===== config.mk =====
export PLATFORM = asap7
export DESIGN_NAME = fetch_unit_flat
export DESIGN_NICKNAME = d
export VERILOG_FILES = /design/src/rtl/fetch_unit_pkg.sv /design/src/rtl/fetch_unit_if.sv /design/src/rtl/fetch_unit_instr_skid_buf.sv /design/src/rtl/fetch_unit.sv /design/src/flat_wrapper.sv
export SDC_FILE = /design/constraint.sdc
export NUM_CORES = 1
export LEC_CHECK = 0
export BUFFER_PORTS_ARGS = -buffer_cell BUFx2_ASAP7_75t_R
export CAP_MARGIN = 20
export CORE_MARGIN = 0.5
export CORE_UTILIZATION = 23
export CORNER = BC
export DETAILED_ROUTE_END_ITERATION = 7
export SYNTH_ARGS = -nofsm -noshare
export SYNTH_HDL_FRONTEND = slang
export SYNTH_SLANG_ARGS = --single-unit
export TNS_END_PERCENT = 5

===== constraint.sdc =====
# times in ps, capacitances in fF
create_clock -name CLK -period 645 [get_ports CLK]
set_input_delay 129 -clock CLK [delete_from_list [all_inputs] [get_ports CLK]]
set_output_delay 129 -clock CLK [all_outputs]
set_load 1 [all_outputs]

===== src/rtl/fetch_unit_pkg.sv =====
// Shared widths, constants and FSM state type for the instruction fetch stage.
package fetch_pkg;

  localparam int XLEN = 32;

  localparam logic [XLEN-1:0] RESET_PC_DEFAULT = 32'h0000_0000;

  // addi x0,x0,0 -- what decode sees whenever no fetched word is valid
  localparam logic [XLEN-1:0] NOP_INSTR = 32'h0000_0013;

  typedef enum logic [1:0] {
    FETCH,
    WAIT,
    HOLD
  } fetchState_e;

endpackage


===== src/rtl/fetch_unit_if.sv =====
// Instruction-memory handshake plus the decode-side instruction/redirect/stall
// signals of the fetch stage, bundled so the top only carries clk/rst scalars.
interface fetch_unit_if;
  import fetch_pkg::*;

  logic            IMEM_REQ;
  logic [XLEN-1:0] IMEM_ADDR;
  logic            IMEM_GNT;
  logic            IMEM_RVALID;
  logic [XLEN-1:0] IMEM_RDATA;
  logic            REDIRECT;
  logic [XLEN-1:0] REDIRECT_PC;
  logic            STALL;
  logic [XLEN-1:0] INSTR;
  logic [XLEN-1:0] INSTR_PC;
  logic            INSTR_VALID;

  // The fetch unit itself
  modport master (
    output IMEM_REQ, IMEM_ADDR, INSTR, INSTR_PC, INSTR_VALID,
    input  IMEM_GNT, IMEM_RVALID, IMEM_RDATA, REDIRECT, REDIRECT_PC, STALL
  );

  // Memory and decode surrounding the fetch unit
  modport slave (
    input  IMEM_REQ, IMEM_ADDR, INSTR, INSTR_PC, INSTR_VALID,
    output IMEM_GNT, IMEM_RVALID, IMEM_RDATA, REDIRECT, REDIRECT_PC, STALL
  );

endinterface


===== src/rtl/fetch_unit_instr_skid_buf.sv =====
// Single-entry holding register for a fetched word that arrived while decode
// was stalled and the output register was still occupied.
module instr_skid_buf
  import fetch_pkg::*;
(
  input  logic            clk_i,
  input  logic            rst_i,
  input  logic            load_i,
  input  logic            pop_i,
  input  logic            flush_i,
  input  logic [XLEN-1:0] data_i,
  input  logic [XLEN-1:0] pc_i,
  output logic [XLEN-1:0] data_o,
  output logic [XLEN-1:0] pc_o,
  output logic            valid_o
);

  logic [XLEN-1:0] data_q;
  logic [XLEN-1:0] pc_q;
  logic            valid_q;

  // Capture on load, empty on pop; a flush (redirect) beats everything
  always_ff @(posedge clk_i or posedge rst_i) begin
    if (rst_i) begin
      data_q  <= '0;
      pc_q    <= '0;
      valid_q <= 1'b0;
    end else if (flush_i) begin
      valid_q <= 1'b0;
    end else if (load_i) begin
      data_q  <= data_i;
      pc_q    <= pc_i;
      valid_q <= 1'b1;
    end else if (pop_i) begin
      valid_q <= 1'b0;
    end
  end

  assign data_o  = data_q;
  assign pc_o    = pc_q;
  assign valid_o = valid_q;

endmodule


===== src/rtl/fetch_unit.sv =====
// Instruction fetch stage: owns the PC, issues one memory request at a time,
// and presents each fetched word with its PC to decode, honouring stall and
// branch/jump redirect.
module fetch_unit
  import fetch_pkg::*;
#(
  parameter logic [XLEN-1:0] RESET_PC = RESET_PC_DEFAULT
) (
  input logic          CLK,
  input logic          RST,
  fetch_unit_if.master bus
);

  fetchState_e     state_q, state_d;
  logic [XLEN-1:0] pc_q, pc_d;
  logic [XLEN-1:0] fetchPc_q, fetchPc_d;
  logic            drop_q, drop_d;
  logic            started_q;
  logic [XLEN-1:0] instr_q, instr_d;
  logic [XLEN-1:0] instrPc_q, instrPc_d;
  logic            instrValid_q, instrValid_d;

  logic            skidLoad, skidPop, skidFlush;
  logic [XLEN-1:0] skidData, skidPc;
  logic            skidValid;

  logic            imemReq;
  logic            granted;
  logic            consume;

  instr_skid_buf u_skid (
    .clk_i   (CLK),
    .rst_i   (RST),
    .load_i  (skidLoad),
    .pop_i   (skidPop),
    .flush_i (skidFlush),
    .data_i  (bus.IMEM_RDATA),
    .pc_i    (fetchPc_q),
    .data_o  (skidData),
    .pc_o    (skidPc),
    .valid_o (skidValid)
  );

  // started_q keeps the request low until the first edge after reset release
  assign imemReq = started_q && (state_q == FETCH) && !(instrValid_q && skidValid);
  assign granted = imemReq && bus.IMEM_GNT;
  assign consume = instrValid_q && !bus.STALL;

  // Next-state logic; a redirect overrides every other event in the cycle.
  // A redirect in WAIT that coincides with the response consumes that response,
  // so nothing remains in flight and the FSM goes straight back to FETCH.
  always_comb begin
    state_d      = state_q;
    pc_d         = pc_q;
    fetchPc_d    = fetchPc_q;
    drop_d       = drop_q;
    instr_d      = instr_q;
    instrPc_d    = instrPc_q;
    instrValid_d = instrValid_q;
    skidLoad     = 1'b0;
    skidPop      = 1'b0;
    skidFlush    = 1'b0;

    if (consume) begin
      instrValid_d = 1'b0;
      instr_d      = NOP_INSTR;
    end

    if (bus.REDIRECT) begin
      pc_d         = bus.REDIRECT_PC & ~XLEN'(3);
      instrValid_d = 1'b0;
      instr_d      = NOP_INSTR;
      skidFlush    = 1'b1;
      if ((state_q == WAIT && !bus.IMEM_RVALID) || granted) begin
        drop_d  = 1'b1;
        state_d = WAIT;
      end else begin
        drop_d  = 1'b0;
        state_d = FETCH;
      end
    end else begin
      case (state_q)
        FETCH: begin
          if (granted) begin
            pc_d      = pc_q + XLEN'(4);
            fetchPc_d = pc_q;
            state_d   = WAIT;
          end
        end
        WAIT: begin
          if (bus.IMEM_RVALID) begin
            if (drop_q) begin
              drop_d  = 1'b0;
              state_d = FETCH;
            end else if (!instrValid_q || consume) begin
              instr_d      = bus.IMEM_RDATA;
              instrPc_d    = fetchPc_q;
              instrValid_d = 1'b1;
              state_d      = FETCH;
            end else begin
              skidLoad = 1'b1;
              state_d  = HOLD;
            end
          end
        end
        HOLD: begin
          if (!bus.STALL) begin
            instr_d      = skidData;
            instrPc_d    = skidPc;
            instrValid_d = 1'b1;
            skidPop      = 1'b1;
            state_d      = FETCH;
          end
        end
        default: state_d = FETCH;
      endcase
    end
  end

  // State, PC and output registers
  always_ff @(posedge CLK or posedge RST) begin
    if (RST) begin
      state_q      <= FETCH;
      pc_q         <= RESET_PC;
      fetchPc_q    <= RESET_PC;
      drop_q       <= 1'b0;
      started_q    <= 1'b0;
      instr_q      <= NOP_INSTR;
      instrPc_q    <= '0;
      instrValid_q <= 1'b0;
    end else begin
      state_q      <= state_d;
      pc_q         <= pc_d;
      fetchPc_q    <= fetchPc_d;
      drop_q       <= drop_d;
      started_q    <= 1'b1;
      instr_q      <= instr_d;
      instrPc_q    <= instrPc_d;
      instrValid_q <= instrValid_d;
    end
  end

  assign bus.IMEM_REQ    = imemReq;
  assign bus.IMEM_ADDR   = pc_q;
  assign bus.INSTR       = instr_q;
  assign bus.INSTR_PC    = instrPc_q;
  assign bus.INSTR_VALID = instrValid_q;

endmodule


===== src/flat_wrapper.sv =====
// flat-port wrapper written by rule: the top's interface ports become plain ports
module fetch_unit_flat import fetch_pkg::*;
#(
  parameter logic [XLEN-1:0] RESET_PC = RESET_PC_DEFAULT
)
  (CLK, RST, bus_IMEM_REQ, bus_IMEM_ADDR, bus_INSTR, bus_INSTR_PC, bus_INSTR_VALID, bus_IMEM_GNT, bus_IMEM_RVALID, bus_IMEM_RDATA, bus_REDIRECT, bus_REDIRECT_PC, bus_STALL);
  fetch_unit_if bus_i ();
  input logic CLK;
  input logic RST;
  output wire logic [$bits(bus_i.IMEM_REQ)-1:0] bus_IMEM_REQ;
  output wire logic [$bits(bus_i.IMEM_ADDR)-1:0] bus_IMEM_ADDR;
  output wire logic [$bits(bus_i.INSTR)-1:0] bus_INSTR;
  output wire logic [$bits(bus_i.INSTR_PC)-1:0] bus_INSTR_PC;
  output wire logic [$bits(bus_i.INSTR_VALID)-1:0] bus_INSTR_VALID;
  input wire logic [$bits(bus_i.IMEM_GNT)-1:0] bus_IMEM_GNT;
  input wire logic [$bits(bus_i.IMEM_RVALID)-1:0] bus_IMEM_RVALID;
  input wire logic [$bits(bus_i.IMEM_RDATA)-1:0] bus_IMEM_RDATA;
  input wire logic [$bits(bus_i.REDIRECT)-1:0] bus_REDIRECT;
  input wire logic [$bits(bus_i.REDIRECT_PC)-1:0] bus_REDIRECT_PC;
  input wire logic [$bits(bus_i.STALL)-1:0] bus_STALL;
  assign bus_IMEM_REQ = bus_i.IMEM_REQ;
  assign bus_IMEM_ADDR = bus_i.IMEM_ADDR;
  assign bus_INSTR = bus_i.INSTR;
  assign bus_INSTR_PC = bus_i.INSTR_PC;
  assign bus_INSTR_VALID = bus_i.INSTR_VALID;
  assign bus_i.IMEM_GNT = bus_IMEM_GNT;
  assign bus_i.IMEM_RVALID = bus_IMEM_RVALID;
  assign bus_i.IMEM_RDATA = bus_IMEM_RDATA;
  assign bus_i.REDIRECT = bus_REDIRECT;
  assign bus_i.REDIRECT_PC = bus_REDIRECT_PC;
  assign bus_i.STALL = bus_STALL;
  fetch_unit #(.RESET_PC(RESET_PC)) u_core (.CLK(CLK), .RST(RST), .bus(bus_i));
endmodule

# Yosys cells after proc, flatten, opt, wreduce, memory -nomap -nowiden
# Cells that the tools add are included.
# classes
shifts	0
mul	0
bitwise	2
eq_ne	9
n_addsub	1
div	0
muxes	46
n_reduce_logical	25
magnitude_cmp	0
# op_table
op	count
$mux 32	13
$pmux 32 s2	2
$add 32x3->32 const B	1
$mux 1	23
$mux 2	6
$reduce_bool 2->1	5
$ne 2x2->1 const B	4
$logic_and 1x1->1	6
$ne 3x3->1 const B	2
$pmux 2 s3	1
$reduce_and 2->1	3
$reduce_and 3->1	2
$reduce_and 6->1	1
$logic_not 1->1	4
$ne 3x2->1 const B	1
$reduce_bool 3->1	1
$eq 2x1->1 const B	1
$eq 2x2->1 const B	1
$logic_not 2->1	1
$logic_or 1x1->1	2
$not 1->1	2
$pmux 1 s2	1
# totals
regBits	198
mem_count	0
in_bits	70
romBits	0
latch_bits	0
wordCells	94
ramBits	0
out_inout_bits	98

# Depth between registers and ports, before layout
# Gate-level depths: netlist (run 1).
# logic_depth
ltp_word	10
depth_mapped	8
depth_no_buf	5

# Modules after synthesis
# From an unflattened synthesis (run 1), not the netlist that was laid out.
# unflattened
hier_cells	1073
hier_area_um2	150.218
# modules_own_cells
module	area_each_um2	seq_area_each_um2	n_inst	cells_per_inst
fetch_unit	107.790	48.901	1	789
instr_skid_buf	42.428	24.640	1	284

# Least setup slack after synthesis (run 1)
# Ideal clock, no wire load.
# synth_path
path_kind	input-to-reg
start	in bus_IMEM_RVALID
end	reg u_core.u_skid.pc_q[10], in the netlist u_core.u_skid.pc_o[10]
arrival_ps	261.1
setup_time_ps	15.2
path_buffers	2
setup_slack_ps	368.7
required_ps	629.8
stages	6
path_cell_list	INVx1 -> OR4x1 -> OR4x1 -> BUFx2 -> BUFx2 -> AOI21x1
# synth_via
elab_chain_cells	4
# synth_lines
item	line	rtl
start, declared	flat_wrapper.sv:16	input wire logic [$bits(bus_i.IMEM_RVALID)-1:0] bus_IMEM_RVALID;
$mux 1	fetch_unit.sv:91	if (bus.IMEM_RVALID) begin
$mux 1	fetch_unit.sv:82	case (state_q)
$mux 1	fetch_unit.sv:69	if (bus.REDIRECT) begin
$reduce_and 2->1 (no source line)	n/a	
end signal, assigned	fetch_unit_instr_skid_buf.sv:32	pc_q <= pc_i;
end, declared	fetch_unit_instr_skid_buf.sv:19	logic [XLEN-1:0] pc_q;
# Every way passes these cells.
# A chain may end at the register's enable or synchronous reset.

# Worst setup path after layout (run 1)
# layout_path
start	in bus_REDIRECT
end	reg u_core.instrPc_q[8], in the netlist u_core.bus.INSTR_PC[8]
# layout_via
elab_chain_cells	2
# layout_lines
item	line	rtl
start, declared	flat_wrapper.sv:18	input wire logic [$bits(bus_i.REDIRECT)-1:0] bus_REDIRECT;
$not 1->1 (no source line)	n/a	
$reduce_and 6->1 (no source line)	n/a	
end signal, assigned	fetch_unit.sv:138	instrPc_q <= instrPc_d;
end, declared	fetch_unit.sv:20	logic [XLEN-1:0] instrPc_q, instrPc_d;
# Every way passes these cells.

==> results of run 1 <==
==> critical path, cell delays in order <==
cell and delay [ps]:
BUFx2 45, BUFx3 54, AO221x2 87, AOI211x1 28, AO21x1 17
==> cells in the final DEF, fill, tap and decap left out, types with 3 or more instances in the layout <==
master / Yosys / layout
OAI21x1: 6 / 6
OA222x2: 29 / 29
INVx5: 0 / 4
TIEHIx1: 1 / 191
AND3x1: 8 / 8
CKINVDCx5p33: 0 / 3
AND2x2: 88 / 88
BUFx16f: 0 / 18
OR5x1: 6 / 6
OR2x2: 4 / 4
BUFx6f: 2 / 3
BUFx3: 2 / 3
AND4x1: 5 / 5
OR4x1: 23 / 22
TIELOx1: 1 / 4
NOR2x1: 33 / 33
DFFASRHQNx1: 190 / 190
OA21x2: 64 / 64
CKINVDCx6p67: 0 / 4
INVx1: 135 / 134
AOI211x1: 32 / 32
NAND2x1: 67 / 66
AOI21x1: 31 / 31
XNOR2x2: 21 / 21
OR3x1: 15 / 15
AO21x1: 66 / 66
BUFx2: 55 / 161
==> area by class of cell <==
type / count / area, um2 / area share
well taps: 180 / 5.25 / 0.0310
inverters: 136 / 5.99 / 0.0354
tie cells: 195 / 8.53 / 0.0504
clock inverters: 13 / 3.41 / 0.0202
multi-input cells: 514 / 55.3 / 0.327
flip-flops and latches: 190 / 72.0 / 0.425
clock buffers: 19 / 5.72 / 0.0338
repair buffers: 169 / 13.1 / 0.0772
==> how the worst max path moves through the flow <==
stage	start	to	slack (ps)	cells after the start
after floorplan	RST	u_core.bus.INSTR[0]	22	1
after global placement	bus_REDIRECT	u_core.bus.INSTR_PC[6]	217	5
after detailed placement	bus_REDIRECT	u_core.bus.INSTR_PC[8]	215	5
after CTS	bus_REDIRECT	u_core.bus.INSTR_PC[8]	280	5
after global routing	bus_REDIRECT	u_core.bus.INSTR_PC[8]	260	5
final	bus_REDIRECT	u_core.bus.INSTR_PC[8]	266	5
==> kinds of logic after synthesis <==
logic type / share of synthesized area
simple gates: 0.168
compound gates: 0.206
buf+inv: 0.0758
flops: 0.523
xor+xnor: 0.0270
other cells: 0.000635
==> through the flow <==
stage          setup WS, ps  hold WS [ps]  power, mW  cells   util
2_1_floorplan          21.5          39.6      0.755   1094      -
3_3_place_gp            217          40.6      0.833   1382  0.269
3_5_place_dp            215          40.9      0.836   1384  0.270
4_1_cts                 280          41.1       1.33   1416  0.285
5_1_grt                 260          41.7       1.37   1416  0.285
6_report                266          40.6       1.32   1416  0.285
==> state kept, by name (all words and copies together) (netlist names) <==
| signal | count |
|---|---|
| u_core.bus.INSTR | 32 |
| u_core.u_skid.data_o | 32 |
| u_core.bus.IMEM_ADDR | 30 |
| u_core.bus.INSTR_PC | 30 |
| u_core.fetchPc_q | 30 |
| u_core.u_skid.pc_o | 30 |
| u_core.state_q | 2 |
| u_core.bus.INSTR_VALID | 1 |
| u_core.drop_q | 1 |
| u_core.started_q | 1 |
| u_core.u_skid.valid_o | 1 |
==> routing by layer <==
layer,part of all wire,global-route usage
M3,0.49,0.125
M6,0,0
M5,0.032,0.0212
M4,0.081,0.0227
M7,0,0
M2,0.39,0.136
==> power by group through the flow <==
| stage | clock, mW | combinational [mW] | sequential (mW) |
|---|---|---|---|
| after floorplan | 0 | 0.216 | 0.539 |
| after global placement | 0 | 0.294 | 0.539 |
| after detailed placement | 0 | 0.297 | 0.540 |
| after CTS | 0.506 | 0.298 | 0.531 |
| after global routing | 0.522 | 0.312 | 0.535 |
| final | 0.496 | 0.294 | 0.531 |
==> results_dict.tcl, run 1 <==
set metrics [dict create \
    status "finished clean" \
    gp_congestion 0.535 \
    reg2reg_depth 5 \
    firstDrtPassIters 4 \
    overflow 0 \
    drive_gt1_frac 0.339 \
    clockRootBuffer "BUFx8" \
    relSlewSlack 0.235 \
    power.density_nw_per_um2 7800 \
    synth.avg_cell_area_um2 0.153 \
    hold_path_depth 1 \
    place_area_um2 160 \
    synthTopCellsByCount "DFFASRHQNx1 (190), INVx1 (135), AND2x2 (88), NAND2x1 (67), AO21x1 (66)" \
    die_area_um2 649 \
    wire_per_inst_um 2.30 \
    yosysUniqueCellTypes 35 \
    syn-instance-count 901 \
    via_count 9412 \
    syn_to_final_growth_pct 22.9 \
    r2r_slack_ps 289 \
    hold_start "u_core.u_skid.pc_o[19]" \
    p_comb_frac 0.223 \
    arrival_ps 422 \
    setup_viol 0 \
    slew_viol_final 0 \
    worst_pin_slew_ps 245 \
    die_width_um 25.5 \
    finish.instance_area_um2 169 \
    ys_seq_area_frac 0.523 \
    yosysTopAreaCellShare 0.523 \
    worst-setup-path-type "primary input to register" \
    grt_max_degree 62 \
    diodes 0 \
    path_max_fanout 61 \
    cp.required_ps 688 \
    p_int_mw 0.914 \
    clkLatencyLatePin_ps 66 \
    clock.fmax_ghz 2.64 \
    startpoint_type "primary input" \
    htreeDepth 4 \
    cts_setup_buffers 0 \
    synth_top_area_cell "DFFASRHQNx1" \
    setup_tns_ps 0 \
    rsz0062_at_grt "false" \
    p_sw_mw 0.406 \
    clk_pin_slew_ps 15 \
    rr_startpoint "u_core.state_q[1]" \
    row_count 90 \
    clockBufferDepth 2 \
    wl_m2_um 1270 \
    p_clk_frac 0.375 \
    synth_warnings 1 \
    hold_violations 0 \
    worstSetupEndpointType "register" \
    hold_buffers 0 \
    grt_pass1_vias 8804 \
    place_hpwl_um 2310 \
    fillerInstances 2637 \
    rr_endpoint "u_core.bus.INSTR_PC[8]" \
    port_buffers 161 \
    irDropWorstVdd_mv 2.51 \
    coreArea_um2 593 \
    cts_sinks 190 \
    cts_resized 0 \
    wl_m4_um 264 \
    async_flop_share 1.00 \
    period_needed_ps 379 \
    yosysMostFrequentCell "DFFASRHQNx1" \
    numCtsBuffers 17 \
    fin_skew_ps 11.6 \
    dr.first_iter.drc_count 148 \
    vias_per_cell 6.65 \
    max_cap_viol_count 0 \
    routed_wl_um 3250 \
    grt_pass1_wl_um 4920 \
    initial_core_util 0.232 \
    ys_ff_latch 190 \
    grt_util_all_layers 0.0622 \
    ys.flop_type "DFFASRHQNx1" \
    cts_tree "built" \
    p_sw_frac 0.308 \
    io_pins 168 \
    whs_endpoint "u_core.u_skid.pc_o[19]" \
    leakage_nw 81.7 \
    synth.area.top_cells "DFFASRHQNx1 (52%), AND2x2 (5.6%), OA21x2 (4.7%), INVx1 (4.3%), NAND2x1 (4.3%)" \
    wl_m3_um 1610 \
    seq_power_share 0.402 \
    synthesis.area_um2 138 \
    ant_nets 0 \
    period_share 0.587 \
    die_h_um 25.5 \
    route.detailed.drc 0 \
    hold_path_class "register to register" \
    layout.nets 1293 \
]
Note: power is estimated with default switching activity, not from simulation.
==> run 2, diff against run 1 <==
clock period = 340 ps   (was 645 ps; I/O delays follow)
==> run 2 against run 1 <==
Register-to-register slack worse by 240 ps. Sequential power rose by 90%. Clock-buffer cell count is 1 lower. Clock skew up 0.39 ps. First-iteration DRC count rose by 47%. Total power increased by 90%. Largest power group unchanged.
==> results_dict.tcl, run 2 (same netlist as run 1, synthesis figures left out) <==
set metrics [dict create \
    crit_family "simple AND/OR/NAND/NOR gates" \
    slew_viol_final 0 \
    mostFrequentLayoutCells "TIEHIx1 (191), DFFASRHQNx1 (190), BUFx2 (161), INVx1 (134), AND2x2 (88)" \
    layout.nets 1302 \
    gp_congestion 0.528 \
    vias_per_cell 6.65 \
    power_mw 2.51 \
    htreeDepth 4 \
    dr.first_iter.drc_count 217 \
    relSlewSlack 0.387 \
    cp.required_ps 387 \
    power.density_nw_per_um2 14700 \
    clkLatencyLatePin_ps 68 \
    clock.fmax_ghz 3.49 \
    finish.instance_area_um2 170 \
    p_sw_frac 0.312 \
    ant_nets 0 \
    dp_slack_ps 73.4 \
    setup_ws_ps 53.7 \
    clockRootBuffer "BUFx8" \
    clockBufferDepth 2 \
    seq_power_share 0.401 \
    port_buffers 161 \
    arrival_ps 333 \
    die_width_um 25.5 \
    grt_util_all_layers 0.0620 \
    grt_max_degree 68 \
    initial_core_util 0.232 \
    max_cap_viol_count 0 \
    row_count 90 \
    clk_pin_slew_ps 13 \
    leakage_nw 82.4 \
    numCtsBuffers 17 \
    cts_setup_buffers 0 \
    grt_pass1_wl_um 4910 \
    fillerInstances 2624 \
    timing.hold.ws_ps 8.08 \
    startpoint_type "register" \
    worst_pin_slew_ps 196 \
    p_sw_mw 0.784 \
    p_comb_frac 0.223 \
    die_h_um 25.5 \
    hold_buffers 0 \
    routed_wl_um 3220 \
    setup_tns_ps 0 \
    p_clk_frac 0.377 \
    overflow 0 \
    drive_gt1_frac 0.344 \
    period_share 0.842 \
    rsz0062_at_grt "false" \
    final_common_cell "TIEHIx1" \
    crit_buf_inv 2 \
    cts_tree "built" \
    worstSetupEndpointType "register" \
    fin_skew_ps 12.0 \
    io_pins 168 \
    firstDrtPassIters 5 \
    cpPeakStageDelay_ps 56 \
    cts_sinks 190 \
    path_max_fanout 62 \
    hold_violations 0 \
    status "finished clean" \
    period_needed_ps 286 \
    coreArea_um2 593 \
    worstPathCellList "INVx2, OR4x1, OR4x2, BUFx6f, NAND2x1, OA21x2" \
    via_count 9474 \
    irDropWorstVdd_mv 3.82 \
    diodes 0 \
    p_int_mw 1.73 \
    wire_per_inst_um 2.26 \
    grt_pass1_vias 8749 \
    worst-setup-path-type "register to register" \
    crit_slowest_cell "DFFASRHQNx1" \
    die_area_um2 649 \
    place_area_um2 161 \
    route.detailed.drc 0 \
    syn_to_final_growth_pct 23.7 \
    setup_viol 0 \
    cts_resized 0 \
    place_hpwl_um 2310 \
    hold_path_class "primary input to asynchronous set/reset pin" \
    r2r_slack_ps 54 \
]
-- run 2: layout make-up --
class | instances | area, um2 | share of cell area
Inverter | 136 | 6.01 | 0.0352
Clock inverter | 14 | 3.95 | 0.0232
Multi-Input combinational cell | 514 | 55.3 | 0.325
Timing Repair Buffer | 178 | 13.8 | 0.0810
Sequential cell | 190 | 72.0 | 0.423
Tie cell | 195 | 8.53 | 0.0501
Clock buffer | 18 | 5.54 | 0.0325
Tap cell | 180 | 5.25 | 0.0308
-- run 2: power by group through the flow --
stage	Combinational, mW	Clock (mW)	Sequential (mW)
after detailed placement	0.566	0	1.02
after global routing	0.596	0.996	1.02
after floorplan	0.410	0	1.02
after global placement	0.562	0	1.02
final	0.559	0.946	1.01
after CTS	0.568	0.962	1.01
-- run 2: routing by layer --
metal  global-route usage  part of all wire  wire length (um)  up-vias
M4                 0.0265             0.081               262      117
M1                      -                 -                 -     3454
M2                  0.139              0.40              1290     5413
M5                 0.0234             0.042               135        0
M7                      0                 0                 0        -
M6                      0                 0                 0        0
M3                  0.117              0.48              1540      490
-- run 2: final timing paths --
kind,cells past startpoint,endpoint,startpoint
max reg2reg,6,u_core.u_skid.data_o[12],u_core.state_q[1]
min,2,u_core.u_skid.data_o[25],RST
max in group asynchronous,3,u_core.bus.INSTR_PC[22],RST
min in group CLK,2,u_core.bus.IMEM_ADDR[18],bus_REDIRECT_PC[18]
min reg2reg,1,u_core.u_skid.pc_o[2],u_core.u_skid.pc_o[2]
max,6,u_core.u_skid.data_o[12],u_core.state_q[1]
-- run 2: through the flow --
step	instances	utilization
floorplan	1094	-
global placement	1393	0.271
detailed placement	1393	0.271
CTS	1425	0.287
global route	1425	0.287
finish	1425	0.287
==> run 3, diff against run 2 <==
ABC_AREA = 1   (was default)
clock period = 280 ps   (was 340 ps; I/O delays follow)
==> run 3 against run 2 <==
Combinational power rose by 25%. First-iteration DRC count rose by 18%. Total power rose by 19%. Clock-buffer cell count rose by 4. Sequential cell count did not move. Critical endpoint is now bus_IMEM_REQ. Highest routed layer unchanged.
==> results_dict.tcl, run 3 <==
set metrics [dict create \
    status "finished clean" \
    rsz0062_at_grt "false" \
    synth.area.top_cells "DFFASRHQNx1 (47%), NAND2x1 (7.6%), NOR2x1 (7.2%), AO21x1 (5.7%), OAI21x1 (5.3%)" \
    hold_path_class "primary input to register" \
    cts_sinks 190 \
    ys_ff_latch 190 \
    async_flop_share 1.00 \
    setup_viol 0 \
    dp_slack_ps 44.7 \
    power_mw 2.99 \
    setup_ws_ps 25.3 \
    slew_viol_final 0 \
    port_buffers 161 \
    grt_pass1_wl_um 5410 \
    gp_congestion 0.536 \
    cts_tree "built" \
    hold_path_depth 3 \
    firstDrtPassIters 4 \
    cp_common_cell "NAND2x1" \
    hold_buffers 0 \
    synth.avg_cell_area_um2 0.139 \
    route.detailed.drc 0 \
    dr.first_iter.drc_count 257 \
    diodes 0 \
    final_common_cell "TIEHIx1" \
    clockRootBuffer "BUFx8" \
    mostFrequentLayoutCells "TIEHIx1 (191), DFFASRHQNx1 (190), INVx1 (177), BUFx2 (162), NAND2x1 (129)" \
    syn_to_final_growth_pct 21.8 \
    via_count 10600 \
    arrival_ps 199 \
    synth_top_area_cell "DFFASRHQNx1" \
    row_count 94 \
    clkLatencyLatePin_ps 65 \
    synthesis.area_um2 152 \
    yosysTopAreaCellShare 0.475 \
    clock.fmax_ghz 3.93 \
    crit_slowest_cell "DFFASRHQNx1" \
    grt_pass1_vias 9932 \
    htreeDepth 4 \
    yosysMostFrequentCell "DFFASRHQNx1" \
    cpPeakStageDelay_ps 57 \
    setup_tns_ps 0 \
    cts_resized 0 \
    place_area_um2 176 \
    routed_wl_um 3540 \
    irDropWorstVdd_mv 5.88 \
    worstSetupEndpointType "primary output" \
    worst-setup-path-type "register to primary output" \
    period_needed_ps 255 \
    place_hpwl_um 2530 \
    grt_util_all_layers 0.0612 \
    ys_seq_area_frac 0.475 \
    cts_setup_buffers 0 \
    power.density_nw_per_um2 16200 \
    placedCellCount 1643 \
    worst_pin_slew_ps 133 \
    fin_skew_ps 8.01 \
    worstPathCellList "NAND2x1, INVx2, NAND2x1, INVx1, BUFx2" \
    reg2reg_depth 6 \
    ant_nets 0 \
    clockBufferDepth 2 \
    grt_max_degree 64 \
    utilization 0.284 \
    relSlewSlack 0.585 \
    max_cap_viol_count 0 \
    die_area_um2 712 \
    finish.instance_area_um2 185 \
    final_cells 1675 \
    vias_per_cell 6.32 \
    initial_core_util 0.233 \
    overflow 0 \
    startpoint_type "register" \
    ys.flop_type "DFFASRHQNx1" \
    wire_per_inst_um 2.11 \
    leakage_nw 86.8 \
    period_share 0.910 \
    layout.nets 1496 \
    syn-instance-count 1094 \
    coreArea_um2 650 \
    yosysUniqueCellTypes 31 \
    io_pins 168 \
    path_max_fanout 4 \
    timing.hold.ws_ps 4.96 \
    synth_warnings 1 \
    synthTopCellsByCount "DFFASRHQNx1 (190), INVx1 (178), NAND2x1 (132), NOR2x1 (124), AO21x1 (99)" \
    clk_pin_slew_ps 14 \
    cp.required_ps 224 \
    drive_gt1_frac 0.197 \
    numCtsBuffers 17 \
    die_h_um 26.7 \
    die_width_um 26.7 \
    hold_violations 0 \
]
-- run 3: path summary, 6_finish.rpt --
path,slack [ps],end,start
worst min register to register,38,u_core.bus.INSTR_PC[7],u_core.bus.INSTR_PC[7]
worst min-delay path,5,u_core.bus.IMEM_ADDR[18],bus_REDIRECT_PC[18]
max in group asynchronous,173,u_core.bus.IMEM_ADDR[20],RST
worst max register to register,37,u_core.bus.INSTR[29],u_core.state_q[1]
worst max-delay path,25,bus_IMEM_REQ,u_core.state_q[0]
min in group asynchronous,12,u_core.bus.INSTR_PC[8],RST
-- run 3: power breakdown --
part           switching, mW  internal [mW]
clock                  0.466          0.652
combinational          0.385          0.313
sequential             0.135           1.04
-- run 3: final cells by class --
| cell class | instances | area [um2] |
|---|---|---|
| Fill cell | 2945 | 465 |
| Timing Repair Buffer | 188 | 14.8 |
| Clock buffer | 22 | 6.14 |
| Tie cell | 195 | 8.53 |
| Multi-Input combinational cell | 652 | 66.1 |
| Clock inverter | 10 | 2.10 |
| Sequential cell | 190 | 72.0 |
| Inverter | 182 | 8.08 |
| Tap cell | 236 | 6.88 |
-- run 3: cells by family (layout without fill, tap and decap cells) --
logic type / Yosys count / in the layout / synth area share
buffers and inverters: 250 / 402 / 0.0896
flip-flops: 190 / 190 / 0.475
AND/OR/NAND/NOR: 346 / 346 / 0.208
AO/OA/AOI/OAI: 297 / 297 / 0.217
other: 2 / 195 / 0.000577
XOR/XNOR: 9 / 9 / 0.00952
-- run 3: worst max-delay path: cells and delay by family, from the launching register on --
family	cells	cell delay, ps
DFF	1	57
and+or+nand+nor	2	41
buffers and inverters	3	35
-- run 3: routing by layer --
metal  GRT usage  wire length, um  vias up
M4        0.0215              280      101
M1             -                -     3970
M7             0                0        -
M3         0.122             1760      518
M2         0.140             1400     6001
M6             0                0        0
M5        0.0164               93        0
